**src/rtl/mem_wb_stage.sv**
```systemverilog
// Memory-access stage and MEM/WB pipeline register of the 64-bit datapath.
// Drives a req/ack data-memory port, stalls upstream while an access is open.
module mem_wb_stage #(
    parameter int MAX_WAIT = 15
) (
    input  logic        CLK,
    input  logic        RESET,
    input  logic [63:0] ALU_VAL_IN,
    input  logic [63:0] RT_READ_IN,
    input  logic [63:0] BRANCH_IN,
    input  logic        ZERO_IN,
    input  logic [4:0]  REG_DESTINATION_IN,
    input  logic        REGWRITE_IN,
    input  logic        MEM2REG_IN,
    input  logic        MEMWRITE_IN,
    input  logic        MEMREAD_IN,
    input  logic        BRANCH_ZERO_IN,
    output logic        DMEM_REQ,
    output logic        DMEM_WE,
    output logic [63:0] DMEM_ADDR,
    output logic [63:0] DMEM_WDATA,
    input  logic [63:0] DMEM_RDATA,
    input  logic        DMEM_ACK,
    output logic        STALL,
    output logic        PCSRC,
    output logic [63:0] BRANCH_TARGET,
    output logic        MEM_ERROR,
    output logic [63:0] READ_DATA_OUT,
    output logic [63:0] ALU_VAL_OUT,
    output logic [4:0]  REG_DESTINATION_OUT,
    output logic        REGWRITE_OUT,
    output logic        MEM2REG_OUT
);

    typedef enum logic [1:0] {
        S_IDLE  = 2'd0,
        S_WAIT  = 2'd1,
        S_ERROR = 2'd2
    } state_t;

    localparam logic [7:0] LAST_WAIT = 8'(MAX_WAIT - 1);

    state_t     state;
    logic [7:0] wait_cnt;
    logic       memop;

    assign memop         = MEMREAD_IN | MEMWRITE_IN;
    assign BRANCH_TARGET = BRANCH_IN;
    assign PCSRC         = BRANCH_ZERO_IN & ZERO_IN & (state == S_IDLE);

    always_comb begin
        STALL = 1'b1;
        unique case (state)
            S_IDLE:  STALL = memop;
            S_WAIT:  STALL = ~DMEM_ACK;
            S_ERROR: STALL = 1'b1;
            default: STALL = 1'b1;
        endcase
    end

    // ACK has priority over the timeout on the last permitted WAIT cycle
    always_ff @(posedge CLK or posedge RESET) begin
        if (RESET) begin
            state               <= S_IDLE;
            wait_cnt            <= 8'd0;
            DMEM_REQ            <= 1'b0;
            DMEM_WE             <= 1'b0;
            DMEM_ADDR           <= 64'd0;
            DMEM_WDATA          <= 64'd0;
            MEM_ERROR           <= 1'b0;
            READ_DATA_OUT       <= 64'd0;
            ALU_VAL_OUT         <= 64'd0;
            REG_DESTINATION_OUT <= 5'd0;
            REGWRITE_OUT        <= 1'b0;
            MEM2REG_OUT         <= 1'b0;
        end else begin
            unique case (state)
                S_IDLE: begin
                    if (memop) begin
                        state        <= S_WAIT;
                        wait_cnt     <= 8'd0;
                        DMEM_REQ     <= 1'b1;
                        DMEM_WE      <= MEMWRITE_IN;
                        DMEM_ADDR    <= ALU_VAL_IN;
                        DMEM_WDATA   <= RT_READ_IN;
                        REGWRITE_OUT <= 1'b0;
                        MEM2REG_OUT  <= 1'b0;
                    end else begin
                        ALU_VAL_OUT         <= ALU_VAL_IN;
                        REG_DESTINATION_OUT <= REG_DESTINATION_IN;
                        REGWRITE_OUT        <= REGWRITE_IN;
                        MEM2REG_OUT         <= MEM2REG_IN;
                    end
                end
                S_WAIT: begin
                    if (DMEM_ACK) begin
                        state               <= S_IDLE;
                        DMEM_REQ            <= 1'b0;
                        ALU_VAL_OUT         <= ALU_VAL_IN;
                        REG_DESTINATION_OUT <= REG_DESTINATION_IN;
                        REGWRITE_OUT        <= REGWRITE_IN;
                        MEM2REG_OUT         <= MEM2REG_IN;
                        if (!DMEM_WE) begin
                            READ_DATA_OUT <= DMEM_RDATA;
                        end
                    end else if (wait_cnt == LAST_WAIT) begin
                        state     <= S_ERROR;
                        DMEM_REQ  <= 1'b0;
                        MEM_ERROR <= 1'b1;
                    end else begin
                        wait_cnt <= wait_cnt + 8'd1;
                    end
                end
                S_ERROR: begin
                    state <= S_ERROR;
                end
                default: begin
                    state <= S_IDLE;
                end
            endcase
        end
    end

endmodule

```
**config.mk**
```make
export PLATFORM = asap7
export DESIGN_NAME = mem_wb_stage
export DESIGN_NICKNAME = d
export VERILOG_FILES = /design/src/rtl/mem_wb_stage.sv
export SDC_FILE = /design/constraint.sdc
export NUM_CORES = 1
export LEC_CHECK = 0
export BUFFER_PORTS_ARGS = -buffer_cell BUFx2_ASAP7_75t_R
export CORE_ASPECT_RATIO = 1.5
export CORE_MARGIN = 1
export CORE_UTILIZATION = 35
export CORNER = TC
export DETAILED_ROUTE_END_ITERATION = 10
export PLACE_DENSITY_LB_ADDON = 0.15
export SLEW_MARGIN = 20
export SYNTH_ARGS = -nofsm -noshare
export SYNTH_HDL_FRONTEND = slang
export SYNTH_SLANG_ARGS = --single-unit
export TNS_END_PERCENT = 1
```
**constraint.sdc**
```tcl
# times in ps, capacitances in fF
create_clock -name CLK -period 1860 [get_ports CLK]
set_input_delay 186 -clock CLK [delete_from_list [all_inputs] [get_ports CLK]]
set_output_delay 186 -clock CLK [all_outputs]
set_load 1 [all_outputs]
```
## Yosys cells after proc, flatten, opt, wreduce, memory -nomap -nowiden

Cells that the tools add are included.

| operators by class | value |
|---|---|
| $add $sub $neg | 1 |
| equal/unequal tests | 9 |
| reduce and logical (&&, ||, !) cells | 10 |
| bitwise gates (word level) | 5 |
| muxes and demuxes | 25 |

Operators with widths:

| kind | count |
|---|---|
| two-way mux 64 bit | 2 |
| one-hot mux 64 bit (2 select lines) | 1 |
| two-way mux 8 bit | 3 |
| one-hot mux 8 bit (2 select lines) | 1 |
| AND reduction 3 bit | 4 |
| two-way mux 5 bit | 2 |
| inequality test 2 bit (second input constant) | 5 |
| one-hot mux 5 bit (2 select lines) | 1 |
| adder 8 x 1 -> 8 bit (second input constant) | 1 |
| equality test 8 x 4 -> 1 bit (second input constant) | 1 |
| one-hot mux 1 bit (2 select lines) | 4 |
| two-way mux 1 bit | 7 |
| two-way mux 2 bit | 3 |
| one-hot mux 2 bit (3 select lines) | 1 |
| AND reduction 2 bit | 3 |
| AND reduction 4 bit | 1 |
| inequality test 3 bit (second input constant) | 1 |
| bitwise AND 1 bit | 2 |
| equality test 2 x 1 -> 1 bit (second input constant) | 1 |
| equality test 2 bit (second input constant) | 1 |
| logical NOT 2 bit | 1 |
| inverter 1 bit | 2 |
| nonzero test 2 bit | 1 |
| bitwise OR 1 bit | 1 |

| storage, ports and cells | value |
|---|---|
| register bits | 276 |
| output and inout port bits | 332 |

## Depth between registers and ports, before layout

Gate-level depths: netlist of run 1.

| depth | value |
|---|---|
| depth in word-level cells | 4 |
| gate-level depth with buffers | 8 |
| mapped depth without buffers | 4 |

## Worst setup path before layout of run 1

Ideal clock, no wire load.

| path | value |
|---|---|
| kind | input port to output port |
| start | input MEMREAD_IN |
| end | output STALL |
| stages | 5 |
| arrival time | 326.8 ps |
| setup slack | 1347.2 ps |
| required time | 1674.0 ps |
| path buffers | 2 |
| cells stage by stage | OR3x1 -> BUFx3 -> AOI21x1 -> BUFx6f -> INVx1 |

| on the way | value |
|---|---|
| longest elaborated chain between the ends | 2 |

RTL lines:

| item | RTL line | source |
|---|---|---|
| start, declared | 16 | `input logic MEMREAD_IN,` |
| bitwise OR 1 bit | 47 | `assign memop = MEMREAD_IN \| MEMWRITE_IN;` |
| one-hot mux 1 bit (2 select lines) | 53 | `unique case (state)` |
| end, declared | 24 | `output logic STALL,` |

Every way passes these cells.

## Worst setup path after layout of run 1

| path | value |
|---|---|
| start | input MEMREAD_IN |
| end | register DMEM_ADDR[12] |

| on the way | value |
|---|---|
| longest elaborated chain between the ends | 2 |

RTL lines:

| item | RTL line | source |
|---|---|---|
| bitwise OR 1 bit | 47 |  |
| AND reduction 2 bit (no source line) | - |  |
| end signal, assigned | 68 | `DMEM_ADDR <= 64'd0;` |
| end signal, assigned | 84 | `DMEM_ADDR <= ALU_VAL_IN;` |
| end, declared | 20 | `output logic [63:0] DMEM_ADDR,` |

Every way passes these cells.
A chain may end at the register's enable or synchronous reset.

==> results of run 1 <==
worst paths after layout:
path / to / from / depth (start not counted)
min in group asynchronous: DMEM_WDATA[23] / RESET / 2
max: DMEM_ADDR[12] / MEMREAD_IN / 5
max in group asynchronous: DMEM_ADDR[31] / RESET / 4
min: MEM_ERROR / MEM_ERROR / 1
max reg2reg: DMEM_ADDR[12] / state[1] / 5
min reg2reg: MEM_ERROR / MEM_ERROR / 1
registers in the layout, indices dropped and copies added, names as in the netlist, 2 cells and up:
name                 flops
READ_DATA_OUT           64
ALU_VAL_OUT             64
wait_cnt                 8
REG_DESTINATION_OUT      5
state                    2
DMEM_WDATA              64
DMEM_ADDR               64
cell type report:
| cell class | count | area, um^2 | area share, % |
|---|---|---|---|
| tap | 212 | 6.18 | 2.54 |
| tie | 276 | 12.1 | 4.95 |
| clock inverter | 1 | 0.0729 | 0.0299 |
| sequential | 276 | 105 | 42.9 |
| inverter | 276 | 12.2 | 4.99 |
| clock buffer | 25 | 6.01 | 2.46 |
| timing repair buffer | 489 | 37.0 | 15.2 |
| multi-input combinational | 578 | 65.6 | 26.9 |
critical path: cells and delay by family:
family / cells / cell delay [ps]
compound gates: 2 / 100
buf+inv: 3 / 221
where the power goes:
group	internal (mW)	switching, mW	leakage (nW)
logic	0.170	0.143	98.8
clock network	0.0666	0.0601	9.18
registers	0.278	0.0480	51.7
total	0.515	0.251	160
per-layer routing:
metal,share of wire [%],vias to the layer above,global-route usage [%]
M1,-,4879,-
M2,39,7314,20.0
M3,42,878,15.3
M4,12,281,4.24
M5,5.6,8,3.26
M6,0.041,0,0.0382
M7,0,-,0
cell usage after synthesis:
library cell	number	area, um^2
AO21x1	3	0.262
AND2x2	3	0.262
AO32x1	3	0.350
NOR2x1	2	0.175
OR5x1	1	0.117
OR2x2	2	0.175
AO22x1	4	0.525
OAI22x1	1	0.146
BUFx4f	14	1.63
AOI21x1	6	0.700
BUFx3	27	2.36
OAI21x1	4	0.467
OA21x2	261	26.6
INVx2	2	0.117
DFFASRHQNx1	276	105
BUFx6f	8	1.17
INVx1	274	12.0
TIEHIx1	1	0.0437
AND4x1	3	0.306
AND3x1	3	0.262
BUFx2	94	6.85
OR3x1	8	0.700
NAND2x1	196	17.1
AO211x2	70	16.3
OR4x1	3	0.306
AOI22x1	5	0.729
metrics by stage:
step	worst slack (ps)	util [%]	hold WS [ps]	total power [mW]
global placement	1288	43.1	56.6	0.642
detailed placement	1288	43.1	57.1	0.643
finish	1346	44.4	55.2	0.767
floorplan	911	-	53.7	0.542
global route	1333	44.4	57.2	0.796
CTS	1368	44.2	56.6	0.771
kinds of logic (layout without fill, tap and decap cells):
kind of cell	Yosys count	count (layout)	share of synthesized area, %
AOI/OAI and AO/OA	357	357	23.7
buffers and inverters	419	791	12.4
DFF	276	276	53.8
other	1	276	0.0225
and+or+nand+nor	221	221	10.0
==> reports/results.ini, run 1 <==
[die]
core-area_um2=549
fp.dieH_um=30.9
start_util_pct=35.4
dieArea_um2=656
rows=106
die_x_um=21.2
ios=602

[hold_path]
hp-class=reg2reg

[clocking]
root_buffer=BUFx8
ctsHoldBuffers=0
htree_levels=1
cts_tree=built
clock_sinks=276
clk_pin_slew_worst_paths_ps=17
cts_setup_buffers=0
cts_resized=0
cts.path.max_buffers=3
clkLatencyLatePin_ps=86
numCtsBuffers=16

[sta]
finalSetupTns_ps=0
slew_headroom_pct=20.5
hold_viol=0
timing.final.crit_period_ps=514
rsz0062_at_grt=false
worst-slew-pin-transition_ps=255
finalCritPeriodShare_pct=27.6
slew_viol_final=0
finalSetupViolations=0
fin_skew_ps=7.66
max_freq_mhz=1950

[setup_path]
cp_common_cell=BUFx3
critPathMaxFanout=64
slowest_stage=BUFx3
r2r_slack_ps=1355
crit_chain=BUFx2 -> OAI21x1 -> BUFx3 -> BUFx3 -> OA21x2
arrival_ps=576
startpoint_type=input pin
crit_required_ps=1922
critical_path_class=in2reg
worst_setup_path_end_kind=flip-flop
critical-path-max-stage-delay_ps=105

[final_layout]
layout-drive-gt1-share_pct=44.5
fin_cells=2133
final_common_cell=BUFx2
num-fill-cells=2905
final_cell_mix=BUFx2, DFFASRHQNx1, TIEHIx1
nets=2183
final_area_um2=244
diodes=0
area_growth_pct=25.4

[global_route]
grt_pass1_wl_um=7240
grt_pass1_vias=12154
gr-usage-all-layers_pct=8.59
grt_max_degree=128
overflow=0

[drt]
drt_iter0_markers=237
via_per_inst=6.26
route.m3.wl_um=2060
wl_m2_um=1910
drc=0
wire_per_inst_um=2.27
wirelength_um=4840
drt_first_pass_iters=3
antenna_left=0
wl_m4_um=602
vias=13360

[power]
peakVddDrop_mv=0.832
leakagePower_nw=160
power_density_nw_per_um2=3150

[placed_design]
gp_congestion=0.572
post-dp-hpwl_um=3480
portBuffers=473
placed_cell_area_um2=236
place_inst=2103

[yosys]
netlist_instances=1274
ys_seq_area_share_pct=53.8
syn_area_um2=194
synth.avg_cell_area_um2=0.153
synth.distinct_cells=26
ys_ff_latch=276
yosys_warnings=1

[status]
status=finished clean

[flow_run]
max_cap_viol_count=0

No activity file was read; power rests on OpenSTA's default activity.
==> run 2: changes to the inputs <==
- ABC_AREA: not set -> 1
- clock period: 1860 -> 530 ps (I/O delays scaled with it)
==> run 2 against run 1 <==
Net effect:
- non-clock buffer count increased by 223
- global-route usage is 0.55 points higher
- die area down 6.3%
- count of clock-buffer cells in the layout down 2
- combinational power grew to 3.2 times the previous value
- register-to-register slack lost 1200 ps
- first-iteration DRC count rose by 20%
- sequential share of layout area fell by 0.93 points
- sequential power increased to 3.2 times the previous value
- via count grew 6.3%
- highest routed layer is now M5
==> reports/results.ini, run 2 <==
[placed_design]
place_ws_ps=194
placed_cell_area_um2=226
gp_congestion=0.558
post-dp-hpwl_um=3500
portBuffers=473

[sta]
finalCritPeriodShare_pct=74.4
finalSetupTns_ps=0
timing.final.crit_period_ps=394
fin_ws_ps=136
max_freq_mhz=2540
rsz0062_at_grt=false
worst-slew-pin-transition_ps=240
slew_viol_final=0
hold_viol=0
finalSetupViolations=0
slew_headroom_pct=24.9
fin_skew_ps=7.01

[global_route]
gr-usage-all-layers_pct=9.14
grt_pass1_wl_um=7270
overflow=0
grt_max_degree=159
grt_pass1_vias=13083

[setup_path]
worst_setup_path_end_kind=output pin
startpoint=state[1]
r2r_cells=7
startpoint_type=flip-flop
rr_endpoint=DMEM_ADDR[48]
critPathMaxFanout=14
critical_path_class=reg2out
crit_required_ps=477
timing.rr.start=state[1]
arrival_ps=341
r2r_slack_ps=144

[drt]
wl_m4_um=588
wl_m2_um=1830
drt_iter0_markers=284
vias=14196
drc=0
antenna_left=0
wirelength_um=4780
via_per_inst=5.99
drt_first_pass_iters=4
wire_per_inst_um=2.01
route.m3.wl_um=2120

[power]
power_density_nw_per_um2=10000
leakagePower_nw=161
peakVddDrop_mv=3.02
p_total_mw=2.49

[die]
die_x_um=20.6
start_util_pct=35.5
rows=102
fp.dieH_um=29.9
core-area_um2=510
ios=602
dieArea_um2=614

[clocking]
root_buffer=BUFx8
clkLatencyLatePin_ps=84
htree_levels=1
numCtsBuffers=16
cts.path.max_buffers=3
cts_resized=0
cts_setup_buffers=0
clk_pin_slew_worst_paths_ps=24
cts_tree=built
clock_sinks=276

[yosys]
yosys_warnings=1
ys_ff_latch=276
netlist_top_cells_count=DFFASRHQNx1, INVx1, AO21x1, NOR2x1, BUFx2
netlist_instances=1281
yosys.area.top_type=DFFASRHQNx1
synthTopCellsByArea=DFFASRHQNx1, AO21x1, NOR2x1
synth_flop_cell=DFFASRHQNx1
syn_area_um2=181
yosys.area.top_type_share_pct=57.8
ys_seq_area_share_pct=57.8
synth.avg_cell_area_um2=0.141
synth.distinct_cells=23
async_flop_share_pct=100

[hold_path]
hp-class=in2reg
min_delay_path_depth=3
min_from=ALU_VAL_IN[32]
min_to=DMEM_ADDR[32]

[final_layout]
area_growth_pct=37.6
layout-drive-gt1-share_pct=38.0
final_cell_mix=BUFx2, DFFASRHQNx1, TIEHIx1
final_common_cell=BUFx2
nets=2427
diodes=0
final_area_um2=249

[status]
status=finished clean

[flow_run]
max_cap_viol_count=0

==> run 2: cell count changes after synthesis, sizes merged, moves of 8 or more <==
cell   previous run  this run
BUF             143       129
AND3              3        68
OR3               8         0
NOR2              2       141
OA21            261        70
AO211            70         0
AO21              3       199
NAND2           196        87
==> run 2: critical path: stages, from the launching register on <==
cell and delay, ps:
DFFASRHQNx1 78, NAND2x2 42, NOR2x2 23, AOI21x1 64, BUFx2 43
==> run 2: power breakdown <==
group | leakage (nW) | switching, mW | internal, mW | total, mW
logic | 104 | 0.494 | 0.510 | 1.00
registers | 48.1 | 0.144 | 0.903 | 1.05
clock network | 9.06 | 0.215 | 0.225 | 0.439
total | 161 | 0.853 | 1.64 | 2.49
==> run 2: what timing repair did <==
item / 4_1_cts / 5_1_grt
hold buffers: 200 / 18
hold endpoints to repair: 297 / 20
endpoints found under the setup margin: 0 / 0
==> run 2: stage by stage <==
step / util, % / hold slack (ps) / std cells
CTS: 48.3 / 0.0369 / 2350
finish: 48.8 / 2.00 / 2371
detailed placement: 44.3 / 60.7 / 2122
floorplan: - / 57.2 / 1556
global route: 48.8 / 0.0148 / 2371
global placement: 44.3 / 60.1 / 2122
==> run 2: worst max-delay path by stage <==
| stage | to | slack, ps | cells past startpoint |
|---|---|---|---|
| floorplan | ALU_VAL_OUT[0] | 104 | 1 |
| global placement | ALU_VAL_OUT[57] | 202 | 6 |
| detailed placement | ALU_VAL_OUT[28] | 194 | 5 |
| CTS | STALL | 128 | 4 |
| global route | STALL | 113 | 5 |
| finish | STALL | 136 | 4 |
==> run 2: kinds of logic (layout without fill, tap and decap cells) <==
| logic type | count (synthesis) | after routing | synth area share, % |
|---|---|---|---|
| AOI/OAI and AO/OA | 287 | 287 | 14.8 |
| xor gates and xnor gates | 1 | 1 | 0.0886 |
| buffers and inverters | 408 | 1019 | 12.1 |
| DFF | 276 | 276 | 57.8 |
| other | 1 | 276 | 0.0242 |
| and+or+nand+nor | 308 | 308 | 15.2 |
==> run 2: area by class of cell <==
cell class / count / area (um^2)
sequential: 276 / 105
tie: 276 / 12.1
timing repair buffer: 712 / 53.6
multi-input combinational: 596 / 54.5
fill: 2695 / 261
inverter: 279 / 12.3
clock inverter: 5 / 0.394
clock buffer: 23 / 5.66
tap: 204 / 5.95
==> run 2: metal layers <==
layer	vias to the layer above	share of wire, %	global-route usage (%)
M2	7611	38	21.4
M6	0	0	0
M7	-	0	0
M1	5284	-	-
M3	968	44	17.1
M4	333	12	3.91
M5	0	4.9	2.87
==> run 3: changes to the inputs <==
- ABC_AREA: 1 -> 0
- clock period: 530 -> 350 ps (I/O delays scaled with it)
==> run 3 against run 2 <==
Net effect:
- sequential cell count stayed put
- utilization is 2.4 points higher
- hold slack better by 1.9 ps
- critical path depth is 1 higher
- via count is 11% higher
- total power is 72% higher
- non-clock buffer count is 268 higher
- combinational power is 84% higher
- die area is 6.7% higher
- count of clock-buffer cells in the layout is 1 higher
- clock skew is 0.85 ps higher
- largest power group is now combinational logic
==> reports/results.ini, run 3 (synthesis gave the netlist of run 1 again) <==
[final_layout]
final_common_cell=BUFx2
num-fill-cells=2871
fin_cells=2626
nets=2674
diodes=0
layout-drive-gt1-share_pct=55.8
final_cell_mix=BUFx2, DFFASRHQNx1, TIEHIx1
area_growth_pct=44.7

[setup_path]
critPathTopFamily=compound AO/OA/AOI/OAI gates
r2r_slack_ps=9
arrival_ps=404
critical-path-max-stage-delay_ps=68
worst_setup_path_end_kind=flip-flop
crit_chain=INVx2 -> OR3x1 -> BUFx6f -> AO211x2 -> OA21x2
timing.rr.start=state[0]
startpoint=state[0]
crit_required_ps=414
slowest_stage=AO211x2
cp.buffers_inverters=2
critical_path_class=reg2reg
startpoint_type=flip-flop
critPathMaxFanout=61

[sta]
max_freq_mhz=2930
worst-slew-pin-transition_ps=233
finalCritPeriodShare_pct=97.4
fin_ws_ps=9.26
timing.final.crit_period_ps=341
fin_skew_ps=7.86
finalSetupViolations=0
slew_headroom_pct=27.2
slew_viol_final=0
hold_viol=0
rsz0062_at_grt=true

[drt]
drt_first_pass_iters=4
drt_iter0_markers=191
wl_m4_um=561
wirelength_um=5300
route.m3.wl_um=2500
drc=0
via_per_inst=5.98
wire_per_inst_um=2.02
vias=15698
wl_m2_um=2000
antenna_left=0

[placed_design]
portBuffers=473
place_ws_ps=33.4
gp_congestion=0.566
place_inst=2123
post-dp-hpwl_um=3650

[global_route]
gr-usage-all-layers_pct=9.42
overflow=0
grt_pass1_vias=14789
grt_pass1_wl_um=8080
grt_max_degree=72

[die]
fp.dieH_um=30.9
rows=106
ios=602
start_util_pct=35.4
dieArea_um2=656
die_x_um=21.2
core-area_um2=549

[hold_path]
min_from=ALU_VAL_IN[15]
hp-class=in2reg

[clocking]
clkLatencyLatePin_ps=86
htree_levels=1
numCtsBuffers=16
clk_pin_slew_worst_paths_ps=20
clock_sinks=276
cts_tree=built
cts.path.max_buffers=3
root_buffer=BUFx8

[power]
power_density_nw_per_um2=15200
peakVddDrop_mv=5.08
leakagePower_nw=199

[flow_run]
max_cap_viol_count=0

[status]
status=finished clean

-- run 3: changes by cell type in the layout (fill, tap and decap cells not counted), sizes merged, moves of 8 or more --
| cell | delta |
|---|---|
| OR3 | +8 |
| AO211 | +70 |
| NOR2 | -139 |
| BUF | +269 |
| NAND2 | +109 |
| AND3 | -65 |
| AO21 | -196 |
| OA21 | +191 |
-- run 3: worst min-delay path, stage by stage --
cell and delay [ps]:
BUFx2 15, BUFx2 17, BUFx2 18, OA21x2 23
-- run 3: report_power, final --
| group | switching [mW] | internal, mW | leakage [nW] |
|---|---|---|---|
| clock network | 0.336 | 0.377 | 9.99 |
| logic | 0.812 | 1.02 | 137 |
| registers | 0.257 | 1.48 | 51.7 |
-- run 3: stage by stage --
step	setup TNS, ps	utilization (%)	total power, mW	hold slack [ps]	cell area, um^2
floorplan	0	-	2.87	41.7	206
global placement	0	43.6	3.43	56.7	239
detailed placement	0	43.6	3.44	56.8	239
CTS	0	50.6	4.29	-28.3	278
global route	-17.7	51.3	4.44	-0.355	281
finish	0	51.3	4.28	3.85	281
-- run 3: routing by layer --
| layer | vias up | GRT usage (%) | share of wire, % |
|---|---|---|---|
| M7 | - | 0 | 0 |
| M6 | 0 | 0.0286 | 0.019 |
| M5 | 4 | 2.71 | 4.4 |
| M4 | 289 | 3.41 | 11 |
| M3 | 1004 | 18.6 | 47 |
| M2 | 8538 | 21.6 | 38 |
| M1 | 5863 | - | - |
-- run 3: worst paths after layout --
check / cells after the start / endpoint
worst max-delay path: 5 / ALU_VAL_OUT[1]
worst min-delay path: 4 / DMEM_ADDR[15]
worst max register to register: 5 / ALU_VAL_OUT[1]
worst min register to register: 1 / MEM_ERROR
max in group asynchronous: 6 / ALU_VAL_OUT[41]
min in group asynchronous: 5 / DMEM_WDATA[14]
-- run 3: repair_timing --
item                                    in CTS  in global routing
hold buffers                               432                 33
hold endpoints to repair                   327                 28
gates resized for setup                      6                  2
setup buffers                                3                  4
cloned                                       1                  2
endpoints found under the setup margin       1                  6
pin swaps                                    1                  0
-- run 3: layout make-up --
cell class | instances | area [um^2] | share of cell area, %
Clock buffer | 24 | 6.23 | 2.21
Clock inverter | 4 | 0.350 | 0.124
Inverter | 276 | 12.2 | 4.34
Multi-Input combinational cell | 578 | 65.7 | 23.3
Sequential cell | 276 | 105 | 37.2
Tap cell | 212 | 6.18 | 2.20
Tie cell | 276 | 12.1 | 4.29
Timing Repair Buffer | 980 | 73.9 | 26.3
